<file path="src/rtl/dispatch_credit_ctrl_pkg.sv">
// Shared constants, FSM encodings and popcount helper for the dispatch credit controller.
package dispatch_credit_ctrl_pkg;

    localparam int unsigned DISPATCH_WIDTH = 4;
    localparam int unsigned IQ_SIZE        = 32;
    localparam int unsigned AL_SIZE        = 128;
    localparam int unsigned LQ_SIZE        = 32;
    localparam int unsigned SQ_SIZE        = 32;
    localparam int unsigned RECOVER_CYCLES = 3;

    localparam int unsigned IQ_CW  = $clog2(IQ_SIZE) + 1;
    localparam int unsigned AL_CW  = $clog2(AL_SIZE) + 1;
    localparam int unsigned LQ_CW  = $clog2(LQ_SIZE) + 1;
    localparam int unsigned SQ_CW  = $clog2(SQ_SIZE) + 1;
    localparam int unsigned DEM_W  = $clog2(DISPATCH_WIDTH) + 1;
    localparam int unsigned FREE_W = 3;
    localparam int unsigned RCNT_W = $clog2(RECOVER_CYCLES);

    localparam logic [0:0] ST_RUN     = 1'b0;
    localparam logic [0:0] ST_RECOVER = 1'b1;

    function automatic logic [DEM_W-1:0] popcount(input logic [DISPATCH_WIDTH-1:0] v);
        logic [DEM_W-1:0] n;
        n = '0;
        for (int i = 0; i < int'(DISPATCH_WIDTH); i++) begin
            n = n + DEM_W'(v[i]);
        end
        return n;
    endfunction

endpackage

</file>
<file path="src/rtl/dispatch_credit_ctrl_if.sv">
// Dispatch-side bundle, credit-return and status signals of the credit controller.
interface dispatch_credit_ctrl_if;
    import dispatch_credit_ctrl_pkg::*;

    logic                      flush_i;
    logic                      renameReady_i;
    logic [DISPATCH_WIDTH-1:0] instValid_i;
    logic [DISPATCH_WIDTH-1:0] isLoad_i;
    logic [DISPATCH_WIDTH-1:0] isStore_i;
    logic [FREE_W-1:0]         iqFreed_i;
    logic [FREE_W-1:0]         alFreed_i;
    logic [FREE_W-1:0]         lqFreed_i;
    logic [FREE_W-1:0]         sqFreed_i;
    logic                      stall_o;
    logic                      dispatch_o;
    logic [IQ_CW-1:0]          iqCredits_o;
    logic [AL_CW-1:0]          alCredits_o;
    logic [LQ_CW-1:0]          lqCredits_o;
    logic [SQ_CW-1:0]          sqCredits_o;
    logic                      recovering_o;

    modport slave (
        input  flush_i, renameReady_i, instValid_i, isLoad_i, isStore_i,
               iqFreed_i, alFreed_i, lqFreed_i, sqFreed_i,
        output stall_o, dispatch_o, iqCredits_o, alCredits_o, lqCredits_o,
               sqCredits_o, recovering_o
    );

    modport master (
        output flush_i, renameReady_i, instValid_i, isLoad_i, isStore_i,
               iqFreed_i, alFreed_i, lqFreed_i, sqFreed_i,
        input  stall_o, dispatch_o, iqCredits_o, alCredits_o, lqCredits_o,
               sqCredits_o, recovering_o
    );

endinterface

</file>
<file path="src/rtl/dispatch_credit_ctrl_credit_counter.sv">
// Saturating free-entry counter for one back-end resource with a sticky range-error flag.
module credit_counter
    import dispatch_credit_ctrl_pkg::*;
#(
    parameter int unsigned SIZE = 32
) (
    input  logic                   clk,
    input  logic                   reset,
    input  logic                   reload_i,
    input  logic [DEM_W-1:0]       consume_i,
    input  logic [FREE_W-1:0]      release_i,
    output logic [$clog2(SIZE):0]  count_o,
    output logic                   err_o
);

    localparam int unsigned CW = $clog2(SIZE) + 1;

    logic [CW-1:0] count_q, count_d;
    logic          err_q, err_d;
    logic [CW:0]   sum_c, diff_c;

    // One extra bit of headroom so over/underflow is detected instead of wrapping.
    always_comb begin
        count_d = count_q;
        err_d   = err_q;
        sum_c   = (CW+1)'(count_q) + (CW+1)'(release_i);
        diff_c  = sum_c - (CW+1)'(consume_i);
        if (reload_i) begin
            count_d = CW'(SIZE);
        end else if (sum_c < (CW+1)'(consume_i)) begin
            count_d = '0;
            err_d   = 1'b1;
        end else if (diff_c > (CW+1)'(SIZE)) begin
            count_d = CW'(SIZE);
            err_d   = 1'b1;
        end else begin
            count_d = diff_c[CW-1:0];
        end
    end

    always_ff @(posedge clk) begin
        if (reset) begin
            count_q <= CW'(SIZE);
            err_q   <= 1'b0;
        end else begin
            count_q <= count_d;
            err_q   <= err_d;
        end
    end

    assign count_o = count_q;
    assign err_o   = err_q;

endmodule

</file>
<file path="src/rtl/dispatch_credit_ctrl.sv">
// Whole-bundle dispatch gate: tracks IQ/AL/LQ/SQ credits and sequences flush recovery.
module dispatch_credit_ctrl
    import dispatch_credit_ctrl_pkg::*;
(
    input  logic                  clk,
    input  logic                  reset,
    dispatch_credit_ctrl_if.slave bus
);

    logic [0:0]        state_q, state_d;
    logic [RCNT_W-1:0] rcnt_q, rcnt_d;
    logic              dispatch_c, stall_c, fits_c, accept_free_c;
    logic [DEM_W-1:0]  n_inst_c, n_ld_c, n_st_c;
    logic [DEM_W-1:0]  cons_inst_c, cons_ld_c, cons_st_c;
    logic [IQ_CW-1:0]  iq_cnt;
    logic [AL_CW-1:0]  al_cnt;
    logic [LQ_CW-1:0]  lq_cnt;
    logic [SQ_CW-1:0]  sq_cnt;
    logic [3:0]        err_w;

    assign n_inst_c = popcount(bus.instValid_i);
    assign n_ld_c   = popcount(bus.instValid_i & bus.isLoad_i);
    assign n_st_c   = popcount(bus.instValid_i & bus.isStore_i);

    // Registered credits only: returns become usable one cycle later.
    assign fits_c = (iq_cnt >= IQ_CW'(n_inst_c)) && (al_cnt >= AL_CW'(n_inst_c)) &&
                    (lq_cnt >= LQ_CW'(n_ld_c))   && (sq_cnt >= SQ_CW'(n_st_c));

    always_comb begin
        state_d    = state_q;
        rcnt_d     = rcnt_q;
        dispatch_c = 1'b0;
        stall_c    = 1'b0;
        case (state_q)
            ST_RUN: begin
                dispatch_c = bus.renameReady_i && fits_c && !bus.flush_i;
                stall_c    = bus.renameReady_i && !fits_c;
                if (bus.flush_i) begin
                    state_d = ST_RECOVER;
                    rcnt_d  = RCNT_W'(RECOVER_CYCLES - 1);
                end
            end
            ST_RECOVER: begin
                stall_c = 1'b1;
                if (bus.flush_i) begin
                    rcnt_d = RCNT_W'(RECOVER_CYCLES - 1);
                end else if (rcnt_q == '0) begin
                    state_d = ST_RUN;
                end else begin
                    rcnt_d = rcnt_q - RCNT_W'(1);
                end
            end
            default: begin
                state_d = ST_RUN;
                rcnt_d  = '0;
            end
        endcase
    end

    always_ff @(posedge clk) begin
        if (reset) begin
            state_q <= ST_RUN;
            rcnt_q  <= '0;
        end else begin
            state_q <= state_d;
            rcnt_q  <= rcnt_d;
        end
    end

    // The back end is squashed on flush, so returns are meaningless until RUN resumes.
    assign accept_free_c = (state_q == ST_RUN) && !bus.flush_i;
    assign cons_inst_c   = dispatch_c ? n_inst_c : '0;
    assign cons_ld_c     = dispatch_c ? n_ld_c   : '0;
    assign cons_st_c     = dispatch_c ? n_st_c   : '0;

    credit_counter #(.SIZE(IQ_SIZE)) u_iq (
        .clk(clk), .reset(reset), .reload_i(bus.flush_i), .consume_i(cons_inst_c),
        .release_i(accept_free_c ? bus.iqFreed_i : '0), .count_o(iq_cnt), .err_o(err_w[0])
    );
    credit_counter #(.SIZE(AL_SIZE)) u_al (
        .clk(clk), .reset(reset), .reload_i(bus.flush_i), .consume_i(cons_inst_c),
        .release_i(accept_free_c ? bus.alFreed_i : '0), .count_o(al_cnt), .err_o(err_w[1])
    );
    credit_counter #(.SIZE(LQ_SIZE)) u_lq (
        .clk(clk), .reset(reset), .reload_i(bus.flush_i), .consume_i(cons_ld_c),
        .release_i(accept_free_c ? bus.lqFreed_i : '0), .count_o(lq_cnt), .err_o(err_w[2])
    );
    credit_counter #(.SIZE(SQ_SIZE)) u_sq (
        .clk(clk), .reset(reset), .reload_i(bus.flush_i), .consume_i(cons_st_c),
        .release_i(accept_free_c ? bus.sqFreed_i : '0), .count_o(sq_cnt), .err_o(err_w[3])
    );

    assign bus.dispatch_o   = dispatch_c;
    assign bus.stall_o      = stall_c;
    assign bus.iqCredits_o  = iq_cnt;
    assign bus.alCredits_o  = al_cnt;
    assign bus.lqCredits_o  = lq_cnt;
    assign bus.sqCredits_o  = sq_cnt;
    assign bus.recovering_o = (state_q == ST_RECOVER);

    credit_range_ok: assert property (@(posedge clk) disable iff (reset) !(|err_w));

endmodule
</file>
<file path="src/flat_wrapper.sv">
// flat-port wrapper written by rule: the top's interface ports become plain ports
module dispatch_credit_ctrl_flat import dispatch_credit_ctrl_pkg::*;
  (clk, reset, bus_flush_i, bus_renameReady_i, bus_instValid_i, bus_isLoad_i, bus_isStore_i, bus_iqFreed_i, bus_alFreed_i, bus_lqFreed_i, bus_sqFreed_i, bus_stall_o, bus_dispatch_o, bus_iqCredits_o, bus_alCredits_o, bus_lqCredits_o, bus_sqCredits_o, bus_recovering_o);
  dispatch_credit_ctrl_if bus_i ();
  input  logic clk;
  input  logic reset;
  input wire logic [$bits(bus_i.flush_i)-1:0] bus_flush_i;
  input wire logic [$bits(bus_i.renameReady_i)-1:0] bus_renameReady_i;
  input wire logic [$bits(bus_i.instValid_i)-1:0] bus_instValid_i;
  input wire logic [$bits(bus_i.isLoad_i)-1:0] bus_isLoad_i;
  input wire logic [$bits(bus_i.isStore_i)-1:0] bus_isStore_i;
  input wire logic [$bits(bus_i.iqFreed_i)-1:0] bus_iqFreed_i;
  input wire logic [$bits(bus_i.alFreed_i)-1:0] bus_alFreed_i;
  input wire logic [$bits(bus_i.lqFreed_i)-1:0] bus_lqFreed_i;
  input wire logic [$bits(bus_i.sqFreed_i)-1:0] bus_sqFreed_i;
  output wire logic [$bits(bus_i.stall_o)-1:0] bus_stall_o;
  output wire logic [$bits(bus_i.dispatch_o)-1:0] bus_dispatch_o;
  output wire logic [$bits(bus_i.iqCredits_o)-1:0] bus_iqCredits_o;
  output wire logic [$bits(bus_i.alCredits_o)-1:0] bus_alCredits_o;
  output wire logic [$bits(bus_i.lqCredits_o)-1:0] bus_lqCredits_o;
  output wire logic [$bits(bus_i.sqCredits_o)-1:0] bus_sqCredits_o;
  output wire logic [$bits(bus_i.recovering_o)-1:0] bus_recovering_o;
  assign bus_i.flush_i = bus_flush_i;
  assign bus_i.renameReady_i = bus_renameReady_i;
  assign bus_i.instValid_i = bus_instValid_i;
  assign bus_i.isLoad_i = bus_isLoad_i;
  assign bus_i.isStore_i = bus_isStore_i;
  assign bus_i.iqFreed_i = bus_iqFreed_i;
  assign bus_i.alFreed_i = bus_alFreed_i;
  assign bus_i.lqFreed_i = bus_lqFreed_i;
  assign bus_i.sqFreed_i = bus_sqFreed_i;
  assign bus_stall_o = bus_i.stall_o;
  assign bus_dispatch_o = bus_i.dispatch_o;
  assign bus_iqCredits_o = bus_i.iqCredits_o;
  assign bus_alCredits_o = bus_i.alCredits_o;
  assign bus_lqCredits_o = bus_i.lqCredits_o;
  assign bus_sqCredits_o = bus_i.sqCredits_o;
  assign bus_recovering_o = bus_i.recovering_o;
  dispatch_credit_ctrl u_core (.clk(clk), .reset(reset), .bus(bus_i));
endmodule
</file>
<file path="config.mk">
export PLATFORM = asap7
export DESIGN_NAME = dispatch_credit_ctrl_flat
export DESIGN_NICKNAME = d
export VERILOG_FILES = /design/src/rtl/dispatch_credit_ctrl_pkg.sv /design/src/rtl/dispatch_credit_ctrl_if.sv /design/src/rtl/dispatch_credit_ctrl_credit_counter.sv /design/src/rtl/dispatch_credit_ctrl.sv /design/src/flat_wrapper.sv
export SDC_FILE = /design/constraint.sdc
export NUM_CORES = 1
export LEC_CHECK = 0
export BUFFER_PORTS_ARGS = -buffer_cell BUFx2_ASAP7_75t_R
export CAP_MARGIN = 10
export CORE_MARGIN = 1
export CORE_UTILIZATION = 40
export CORNER = BC
export CTS_CLUSTER_SIZE = 14
export DETAILED_ROUTE_END_ITERATION = 12
export HOLD_SLACK_MARGIN = 5.0
export SLEW_MARGIN = 20
export SYNTH_ARGS = -nofsm -noshare
export SYNTH_HDL_FRONTEND = slang
export SYNTH_SLANG_ARGS = --single-unit
</file>
<file path="constraint.sdc">
# times in ps, capacitances in fF
create_clock -name clk -period 790 [get_ports clk]
set_input_delay 158 -clock clk [delete_from_list [all_inputs] [get_ports clk]]
set_output_delay 158 -clock clk [all_outputs]
set_load 0.5 [all_outputs]
</file>
==> results.yml, run 1 <==
sta:
  hold_viol_final: 0
  holdWs_ps: 49.1
  rsz0062_at_grt: "false"
  tightestPinTransition_ps: 144
  maxSlewHeadroom_pct: 55.2
  fin_crit_ps: 701
  skew_ps: 2.34
  final-setup-viol-count: 0
  fin_setup_tns_ps: 0
  finalMaxSlewViolations: 0
  finalWorstSetupSlack_ps: 88.5
  period_share_pct: 88.8
  fmax_ghz: 1.43
setup_path:
  rr_worst_depth: 19
  worst-path-stages: 22
  max_stage_delay_ps: 70
  r2r-start: "u_core.u_iq.count_o[2]"
  startpoint: "bus_instValid_i[0]"
  worst-setup-path-type: "in -> reg"
  arrival_ps: 733
  cp-end-kind: "flop"
  crit_buf_inv: 5
  start_kind: "input port"
  required_ps: 821
  crit_slowest_cell: "FAx1"
  crit_family: "compound AO/OA/AOI/OAI gates"
  worstPathMaxFanout: 26
  crit_chain: "BUFx2 -> INVx1 -> FAx1 -> AND4x2 -> NOR2x1 -> AO211x2 -> AO222x2 -> AO211x2 -> INVx4 -> AND3x1 -> INVx1 -> FAx1 -> INVx1 -> FAx1 -> XNOR2x2 -> AO21x1 -> AO22x1 -> NAND2x1 -> OR5x1 -> AO221x1 -> AO21x2 -> AOI21x1"
floorplanning:
  core.rowCount: 39
  fp.dieW_um: 12.7
  io_pins: 57
  core_um2: 112
  floorplan.initialDensity_pct: 40.9
  dieArea_um2: 161
  dieHeight_um: 12.7
placed_design:
  io_buffers: 56
  place_ws_ps: 49.8
  hpwl_um: 793
  globalplace.congestion: 0.563
clocking:
  cts_setup_buffers: 0
  htreeDepth: 2
  cts_made_buffers: 5
  insertion_delay_ps: 41
  ctsHoldBuffers: 0
  cts_resized: 0
  path_clk_slew_ps: 15
  cts.sinks: 29
  tritoncts: "done"
  clock_path_buffers: 2
  root_buffer: "BUFx4"
power_and_ir_drop:
  switching_power_mw: 0.0674
  share_comb_of_total_power_pct: 43.0
  power_density_nw_per_um2: 3880
  vdd.ir_drop.worst_v: 0.00110
  p_sw_share_pct: 33.3
  p_int_mw: 0.135
  p_seq_share_pct: 29.9
  leakage_nw: 35.7
  pwr-share-clk_pct: 27.1
logic_synthesis:
  ys_warn_count: 1
  synth_seq_area_share_pct: 18.4
  syn_area_um2: 45.8
  synth_cell_types: 41
  syn_avg_cell_area_um2: 0.117
  netlist_instances: 391
  synth_nets: 435
  ys_ff_latch: 29
route:
  ant_nets: 0
  m2_length_um: 397
  post_drt_wl_per_cell_um: 1.84
  wl_um: 968
  first_iter_violations: 85
  dr_wl_m3_um: 464
  drc_errors: 0
  dr.pass1.iters: 4
  via_count: 3498
  dr_wl_m4_um: 81
  vias_per_cell: 6.65
final_layout:
  drive_gt1_share_pct: 40.6
  fill_cells: 592
  fin_util_pct: 46.7
  syn_to_final_growth_pct: 14.2
  diodes: 0
  nNetsFinal: 491
global_routing:
  grt_pass1_vias: 3413
  grt_use_total_pct: 7.52
  grt_remaining_overflow: 0
  grt_first_pass_wirelength_um: 1600
  grt_max_degree: 27
flow_run:
  drv_cap: 0
worst_hold_path:
  min-delay-start: "u_core.rcnt_q[1]"
  hold_path_class: "reg -> reg"
  min_path_cells: 2
run_status:
  outcome: "completed"
[power groups by stage]
stage | Clock, mW | Sequential [mW] | Combinational (mW)
CTS | 0.0562 | 0.0606 | 0.0872
finish | 0.0551 | 0.0606 | 0.0871
detailed placement | 0 | 0.0625 | 0.0870
global route | 0.0583 | 0.0607 | 0.0912
floorplan | 0 | 0.0617 | 0.0771
global placement | 0 | 0.0626 | 0.0868
[worst reg2reg max path, stage delays in order (launching register included)]
cell and delay [ps]:
DFFHQNx1 49, AND2x2 22, AO32x1 23, AO211x2 17
AO222x2 34, AO211x2 31, INVx4 26, AND3x1 34
INVx1 13, FAx1 18, INVx1 23, FAx1 31
XNOR2x2 30, AO21x1 13, AO22x1 18, NAND2x1 6
OR5x1 37, AO221x1 23, AO21x2 26, AOI21x1 12
[cells by family (layout without fill, tap and decap cells)]
family	after synthesis	after routing	synth area share (%)
simple gates	150	150	30.2
compound gates	87	87	23.4
buf+inv	73	130	8.43
xor+xnor	33	33	11.5
flops	29	29	18.4
fa+ha+maj	19	19	7.98
[area by class of cell]
| class | count | area [µm²] | area share (%) |
|---|---|---|---|
| clock buffer | 8 | 1.05 | 2.01 |
| timing repair buffer | 56 | 4.08 | 7.80 |
| multi-input combinational | 289 | 33.5 | 64.1 |
| tap | 78 | 2.27 | 4.35 |
| inverter | 66 | 2.95 | 5.63 |
| sequential | 29 | 8.46 | 16.2 |
[synthesized netlist by cell type, drive strengths merged]
master  count  area share [%]
FA         16             7.1
OR2         8             1.5
NOR2       17             3.2
XNOR2      27             9.4
OA211       6             1.5
OR5         4             1.0
AND5        5             1.3
OA21       21             4.7
AND3       33             6.3
INV        66             6.4
NAND3       2            0.70
AOI211      3             1.1
AO221       5             1.6
OA31        3             1.4
XOR2        6             2.1
DFFHQN     29              18
OAI21       3            0.76
AO32        2            0.51
NAND2      30             5.9
AO31        4             2.0
AO211       2             1.0
AND4        7             1.6
AO21       21             4.0
OR3         7             1.3
OR4         5             1.1
AND2       31             5.9
OAI22       1            0.32
OA33        1            0.32
AOI21      12             3.1
BUF         7             2.0
MAJ         3            0.86
NOR3        1            0.35
AO222       1            0.38
AO22        2            0.57
[layout by cell type (no fill, tap or decap), types with 3 or more instances in the layout]
cell / Yosys / final
NAND2x1: 29 / 29
OAI21x1: 3 / 3
OR2x2: 8 / 8
OR4x1: 5 / 5
AND2x2: 31 / 31
AO221x1: 5 / 5
MAJx2: 3 / 3
FAx1: 16 / 16
BUFx2: 3 / 57
AO21x1: 20 / 20
AO31x2: 4 / 4
NOR2x1: 17 / 17
AND3x1: 33 / 33
AND4x1: 6 / 6
XNOR2x2: 27 / 27
OA21x2: 21 / 21
INVx1: 64 / 64
AOI21x1: 12 / 12
OR5x1: 4 / 4
AND5x1: 5 / 5
DFFHQNx1: 29 / 29
OR3x1: 7 / 7
OA31x2: 3 / 3
XOR2x2: 6 / 6
OA211x2: 6 / 6
BUFx4: 0 / 5
AOI211x1: 3 / 3
[worst paths after layout]
path                            endpoint  slack [ps]
setup / recovery  u_core.u_lq.count_o[0]          89
setup reg to reg  u_core.u_lq.count_o[0]         294
hold / removal          u_core.rcnt_q[1]          49
hold reg to reg         u_core.rcnt_q[1]          49
[state kept, by name, summed over array words and instances, names as in the netlist]
signal                   flops
u_core.bus.recovering_o      1
u_core.rcnt_q                2
u_core.u_al.count_o          8
u_core.u_iq.count_o          6
u_core.u_lq.count_o          6
u_core.u_sq.count_o          6
[layer usage]
metal  global-route usage, %  up-vias  share of wire, %
M6                         0        0                 0
M5                      1.79        0               2.5
M7                         0        -                 0
M2                      17.8     1863                41
M3                      15.0      200                48
M4                      2.17       31               8.4
M1                         -     1404                 -
[through the flow]
step                      instances  power [mW]  cell area (µm²)
final                           526       0.203             52.3
after global routing            526       0.210             52.3
after CTS                       526       0.204             52.3
after detailed placement        518       0.149             51.3
after global placement          518       0.149             51.3
after floorplan                 391       0.139             45.8
Note: power is estimated with default switching activity, not from simulation.
==> run 2, diff against run 1 <==
CORE_ASPECT_RATIO = 0.75   (was not set)
CORE_UTILIZATION = 58   (was 40)
PLACE_DENSITY = 0.83   (was not set)
==> run 2 against run 1 <==
Effect of this change: sequential share of layout area is 0.13 points higher; register-to-register slack worse by 3 ps; sequential power hardly changed; clock-buffer cell count stayed put; critical path depth stayed put; sequential cell count stayed put; combinational power hardly changed; clock power is 17% higher; via count is 2.9% higher; die area is 26% lower.
==> results.yml, run 2 (same netlist as run 1, synthesis figures left out) <==
run_status:
  outcome: "completed"
sta:
  period_share_pct: 88.7
  fin_setup_tns_ps: 0
  rsz0062_at_grt: "false"
  fin_crit_ps: 701
  final-setup-viol-count: 0
  finalMaxSlewViolations: 0
  hold_viol_final: 0
  holdWs_ps: 45.8
  finalWorstSetupSlack_ps: 89.2
  tightestPinTransition_ps: 148
  skew_ps: 3.73
  maxSlewHeadroom_pct: 53.8
  fmax_ghz: 1.43
route:
  post_drt_wl_per_cell_um: 1.86
  via_count: 3601
  first_iter_violations: 71
  vias_per_cell: 7.14
  wl_um: 936
  drc_errors: 0
  ant_nets: 0
  dr.pass1.iters: 3
final_layout:
  layout_commonest_cell: "INVx1"
  mostFrequentLayoutCells: "INVx1, BUFx2, AND3x1"
  nNetsFinal: 491
  finalNonFillerCells: 504
  fin_util_pct: 67.3
  diodes: 0
  syn_to_final_growth_pct: 13.2
  drive_gt1_share_pct: 40.6
  final_area_um2: 51.9
  largest_register_ff_count: 8
worst_hold_path:
  hold_path_class: "reg -> reg"
  min-delay-start: "u_core.rcnt_q[1]"
  min_path_cells: 2
  hold_end: "u_core.bus.recovering_o"
setup_path:
  crit_slowest_cell: "FAx1"
  crit_buf_inv: 5
  cp-end-kind: "flop"
  start_kind: "input port"
  startpoint: "bus_instValid_i[0]"
  rr_worst_depth: 19
  required_ps: 818
  max_stage_delay_ps: 71
  reg2reg_slack_ps: 292
  worst-setup-path-type: "in -> reg"
  r2r-start: "u_core.u_iq.count_o[2]"
  reg2reg_to: "u_core.u_lq.count_o[0]"
  crit_chain: "BUFx2 -> INVx1 -> FAx1 -> AND4x2 -> NOR2x1 -> AO211x2 -> AO222x2 -> AO211x2 -> INVx4 -> AND3x1 -> INVx1 -> FAx1 -> INVx1 -> FAx1 -> XNOR2x2 -> AO21x1 -> AO22x1 -> NAND2x1 -> OR5x1 -> AO221x1 -> AO21x2 -> AOI21x1"
  crit_family: "compound AO/OA/AOI/OAI gates"
  worstPathMaxFanout: 26
  arrival_ps: 729
placed_design:
  io_buffers: 56
  place_inst: 496
  hpwl_um: 783
  place_ws_ps: 54.8
  dpl-instance-area_um2: 50.6
  globalplace.congestion: 0.572
power_and_ir_drop:
  p_sw_share_pct: 32.3
  p_int_mw: 0.144
  leakage_nw: 36.0
  power_mw: 0.212
  pwr-share-clk_pct: 30.4
  switching_power_mw: 0.0686
  power_density_nw_per_um2: 4090
  share_comb_of_total_power_pct: 41.2
  p_seq_share_pct: 28.4
  vdd.ir_drop.worst_v: 0.00188
global_routing:
  grt_first_pass_wirelength_um: 1550
  grt_max_degree: 27
  grt_pass1_vias: 3329
  grt_use_total_pct: 9.90
  grt_remaining_overflow: 0
clocking:
  insertion_delay_ps: 39
  ctsHoldBuffers: 0
  clock_path_buffers: 2
  cts_resized: 0
  path_clk_slew_ps: 24
  cts_made_buffers: 5
  cts.sinks: 29
  root_buffer: "BUFx2"
  cts_setup_buffers: 0
  tritoncts: "done"
  htreeDepth: 2
flow_run:
  drv_cap: 0
floorplanning:
  core_um2: 77.2
  core.rowCount: 28
  io_pins: 57
  dieArea_um2: 119
  fp.dieW_um: 12.3
  dieHeight_um: 9.70
  floorplan.initialDensity_pct: 59.4
==> run 2: layout make-up <==
| type | count | area (µm²) |
|---|---|---|
| Multi-Input combinational cell | 289 | 33.5 |
| Fill cell | 413 | 25.3 |
| Sequential cell | 29 | 8.46 |
| Timing Repair Buffer | 56 | 4.08 |
| Inverter | 66 | 2.95 |
| Tap cell | 56 | 1.63 |
| Clock buffer | 8 | 1.27 |
==> run 2: power by group through the flow <==
stage	Combinational, mW	Clock, mW	Sequential [mW]
3_5_place_dp	0.0868	0	0.0625
2_1_floorplan	0.0771	0	0.0617
4_1_cts	0.0870	0.0645	0.0602
6_report	0.0874	0.0645	0.0603
3_3_place_gp	0.0859	0	0.0625
5_1_grt	0.0908	0.0663	0.0604
==> run 2: tightest hold or removal path, stage by stage (launching register included) <==
cell	delay (ps)
DFFHQNx1	41
AO21x1	15
AOI21x1	6
==> run 2: metal layers <==
| layer | vias up | track usage [%] | routed length (µm) |
|---|---|---|---|
| M6 | 0 | 0 | 0 |
| M4 | 45 | 2.79 | 105 |
| M5 | 0 | 3.02 | 35 |
| M3 | 230 | 18.5 | 441 |
| M1 | 1404 | - | - |
| M2 | 1922 | 24.0 | 353 |
| M7 | - | 0 | 0 |
==> run 2: worst max path at each step <==
| stage | cells past startpoint | slack, ps | end |
|---|---|---|---|
| 6_report | 22 | 89 | u_core.u_lq.count_o[0] |
| 5_1_grt | 22 | 73 | u_core.u_lq.count_o[0] |
| 4_1_cts | 22 | 97 | u_core.u_lq.count_o[0] |
| 3_5_place_dp | 22 | 55 | u_core.u_lq.count_o[0] |
| 3_3_place_gp | 22 | 64 | u_core.u_lq.count_o[0] |
| 2_1_floorplan | 22 | 128 | u_core.u_lq.count_o[0] |
==> run 3, diff against run 2 <==
CORE_MARGIN = 1.5   (was 1)
CORE_UTILIZATION = 35   (was 58)
PLACE_DENSITY = not set   (was 0.83)
==> run 3 against run 2 <==
Effect of this change: clock-buffer cell count decreased by 1; sequential cell count unchanged; first-iteration DRC count grew 30%; sequential power up 0.7%; critical endpoint unchanged; setup slack better by 2.3 ps; maximum frequency grew 0.32%; largest cell class unchanged; die area up 76%; critical path type unchanged; routed wire length grew 7.6%.
==> results.yml, run 3 (same netlist as run 1, synthesis figures left out) <==
route:
  vias_per_cell: 6.88
  dr.pass1.iters: 4
  wl_um: 1010
  via_count: 3577
  drc_errors: 0
  post_drt_wl_per_cell_um: 1.94
  ant_nets: 0
  first_iter_violations: 92
setup_path:
  rr_worst_depth: 19
  cp-end-kind: "flop"
  required_ps: 821
  worst-setup-path-type: "in -> reg"
  arrival_ps: 729
  start_kind: "input port"
  reg2reg_slack_ps: 294
  worstPathMaxFanout: 26
global_routing:
  top_usage_layer: "M2"
  grt_util_m4_pct: 1.96
  grt_remaining_overflow: 0
  grt_use_total_pct: 5.88
  grtUsagem3_pct: 11.1
  use_m2_pct: 14.3
  grt_max_degree: 27
  grt_first_pass_wirelength_um: 1610
  grt_pass1_vias: 3309
power_and_ir_drop:
  p_int_mw: 0.122
  p_seq_share_pct: 32.4
  power_density_nw_per_um2: 3610
  p_sw_share_pct: 35.0
  switching_power_mw: 0.0656
  leakage_nw: 35.5
  share_comb_of_total_power_pct: 46.6
  pwr-share-clk_pct: 21.0
  vdd.ir_drop.worst_v: 0.000860
  power_mw: 0.187
final_layout:
  drive_gt1_share_pct: 40.6
  final_area_um2: 51.9
  fill_cells: 661
  seqCellArea_um2: 8.46
  layout_commonest_cell: "INVx1"
  syn_to_final_growth_pct: 13.2
  diodes: 0
  multi_input_area_um2: 33.5
  mostFrequentLayoutCells: "INVx1, BUFx2, AND3x1"
  fin_util_pct: 40.5
  nNetsFinal: 492
  largest_register_ff_count: 8
sta:
  final-setup-viol-count: 0
  rsz0062_at_grt: "false"
  skew_ps: 3.14
  fmax_ghz: 1.43
  period_share_pct: 88.4
  hold_viol_final: 0
  fin_crit_ps: 699
  fin_setup_tns_ps: 0
  finalMaxSlewViolations: 0
  maxSlewHeadroom_pct: 66.6
  tightestPinTransition_ps: 107
floorplanning:
  dieHeight_um: 12.9
  dieArea_um2: 209
  floorplan.initialDensity_pct: 35.8
  core.rowCount: 36
  core_um2: 128
  fp.dieW_um: 16.2
  io_pins: 57
clocking:
  htreeDepth: 2
  clock_path_buffers: 2
  cts_resized: 0
  path_clk_slew_ps: 14
  cts.sinks: 29
  insertion_delay_ps: 42
  cts_setup_buffers: 0
  ctsHoldBuffers: 0
  tritoncts: "done"
  cts_made_buffers: 5
  root_buffer: "BUFx4"
flow_run:
  drv_cap: 0
worst_hold_path:
  hold_path_class: "reg -> reg"
  min_path_cells: 2
run_status:
  outcome: "completed"
placed_design:
  hpwl_um: 845
  io_buffers: 56
  dpl-instance-area_um2: 51.2
  globalplace.congestion: 0.546
-- run 3: power groups by stage --
| stage | clock [mW] | sequential, mW | combinational (mW) |
|---|---|---|---|
| 6_report | 0.0393 | 0.0607 | 0.0873 |
| 5_1_grt | 0.0416 | 0.0608 | 0.0914 |
| 4_1_cts | 0.0399 | 0.0607 | 0.0875 |
| 3_5_place_dp | 0 | 0.0626 | 0.0874 |
| 3_3_place_gp | 0 | 0.0626 | 0.0870 |
| 2_1_floorplan | 0 | 0.0617 | 0.0771 |
-- run 3: critical path: stages --
cell,delay [ps]
BUFx2,15
INVx1,12
FAx1,68
AND4x2,50
NOR2x1,27
AO211x2,20
AO222x2,34
AO211x2,30
INVx4,24
AND3x1,27
INVx1,13
FAx1,18
INVx1,22
FAx1,31
XNOR2x2,30
AO21x1,13
AO22x1,18
NAND2x1,6
OR5x1,38
AO221x1,23
AO21x2,26
AOI21x1,11
-- run 3: cell type report --
cell class	count	share of cell area, %
tap	72	4.05
multi-input combinational	289	64.6
timing repair buffer	57	8.04
sequential	29	16.3
clock buffer	7	1.35
inverter	66	5.68
-- run 3: final timing paths --
path,from,endpoint
max,bus_instValid_i[0],u_core.u_lq.count_o[0]
min,u_core.rcnt_q[1],u_core.rcnt_q[1]
max reg2reg,u_core.u_iq.count_o[2],u_core.u_lq.count_o[0]
min reg2reg,u_core.rcnt_q[1],u_core.rcnt_q[1]
-- run 3: per-stage QoR --
step | hold WS (ps) | setup WS, ps | std cells
5_1_grt | 51.9 | 71.4 | 520
2_1_floorplan | 46.1 | 128 | 391
4_1_cts | 48.9 | 96.6 | 520
6_report | 49.4 | 91.5 | 520
3_3_place_gp | 47.5 | 61.1 | 513
3_5_place_dp | 48.2 | 51.3 | 513
-- run 3: routing by layer --
layer,share of wire [%],wire (µm),vias to the layer above
M1,-,-,1405
M2,43,438,1941
M3,45,455,193
M4,8.3,84,38
M5,2.8,28,0
M6,0,0,0
M7,0,0,-
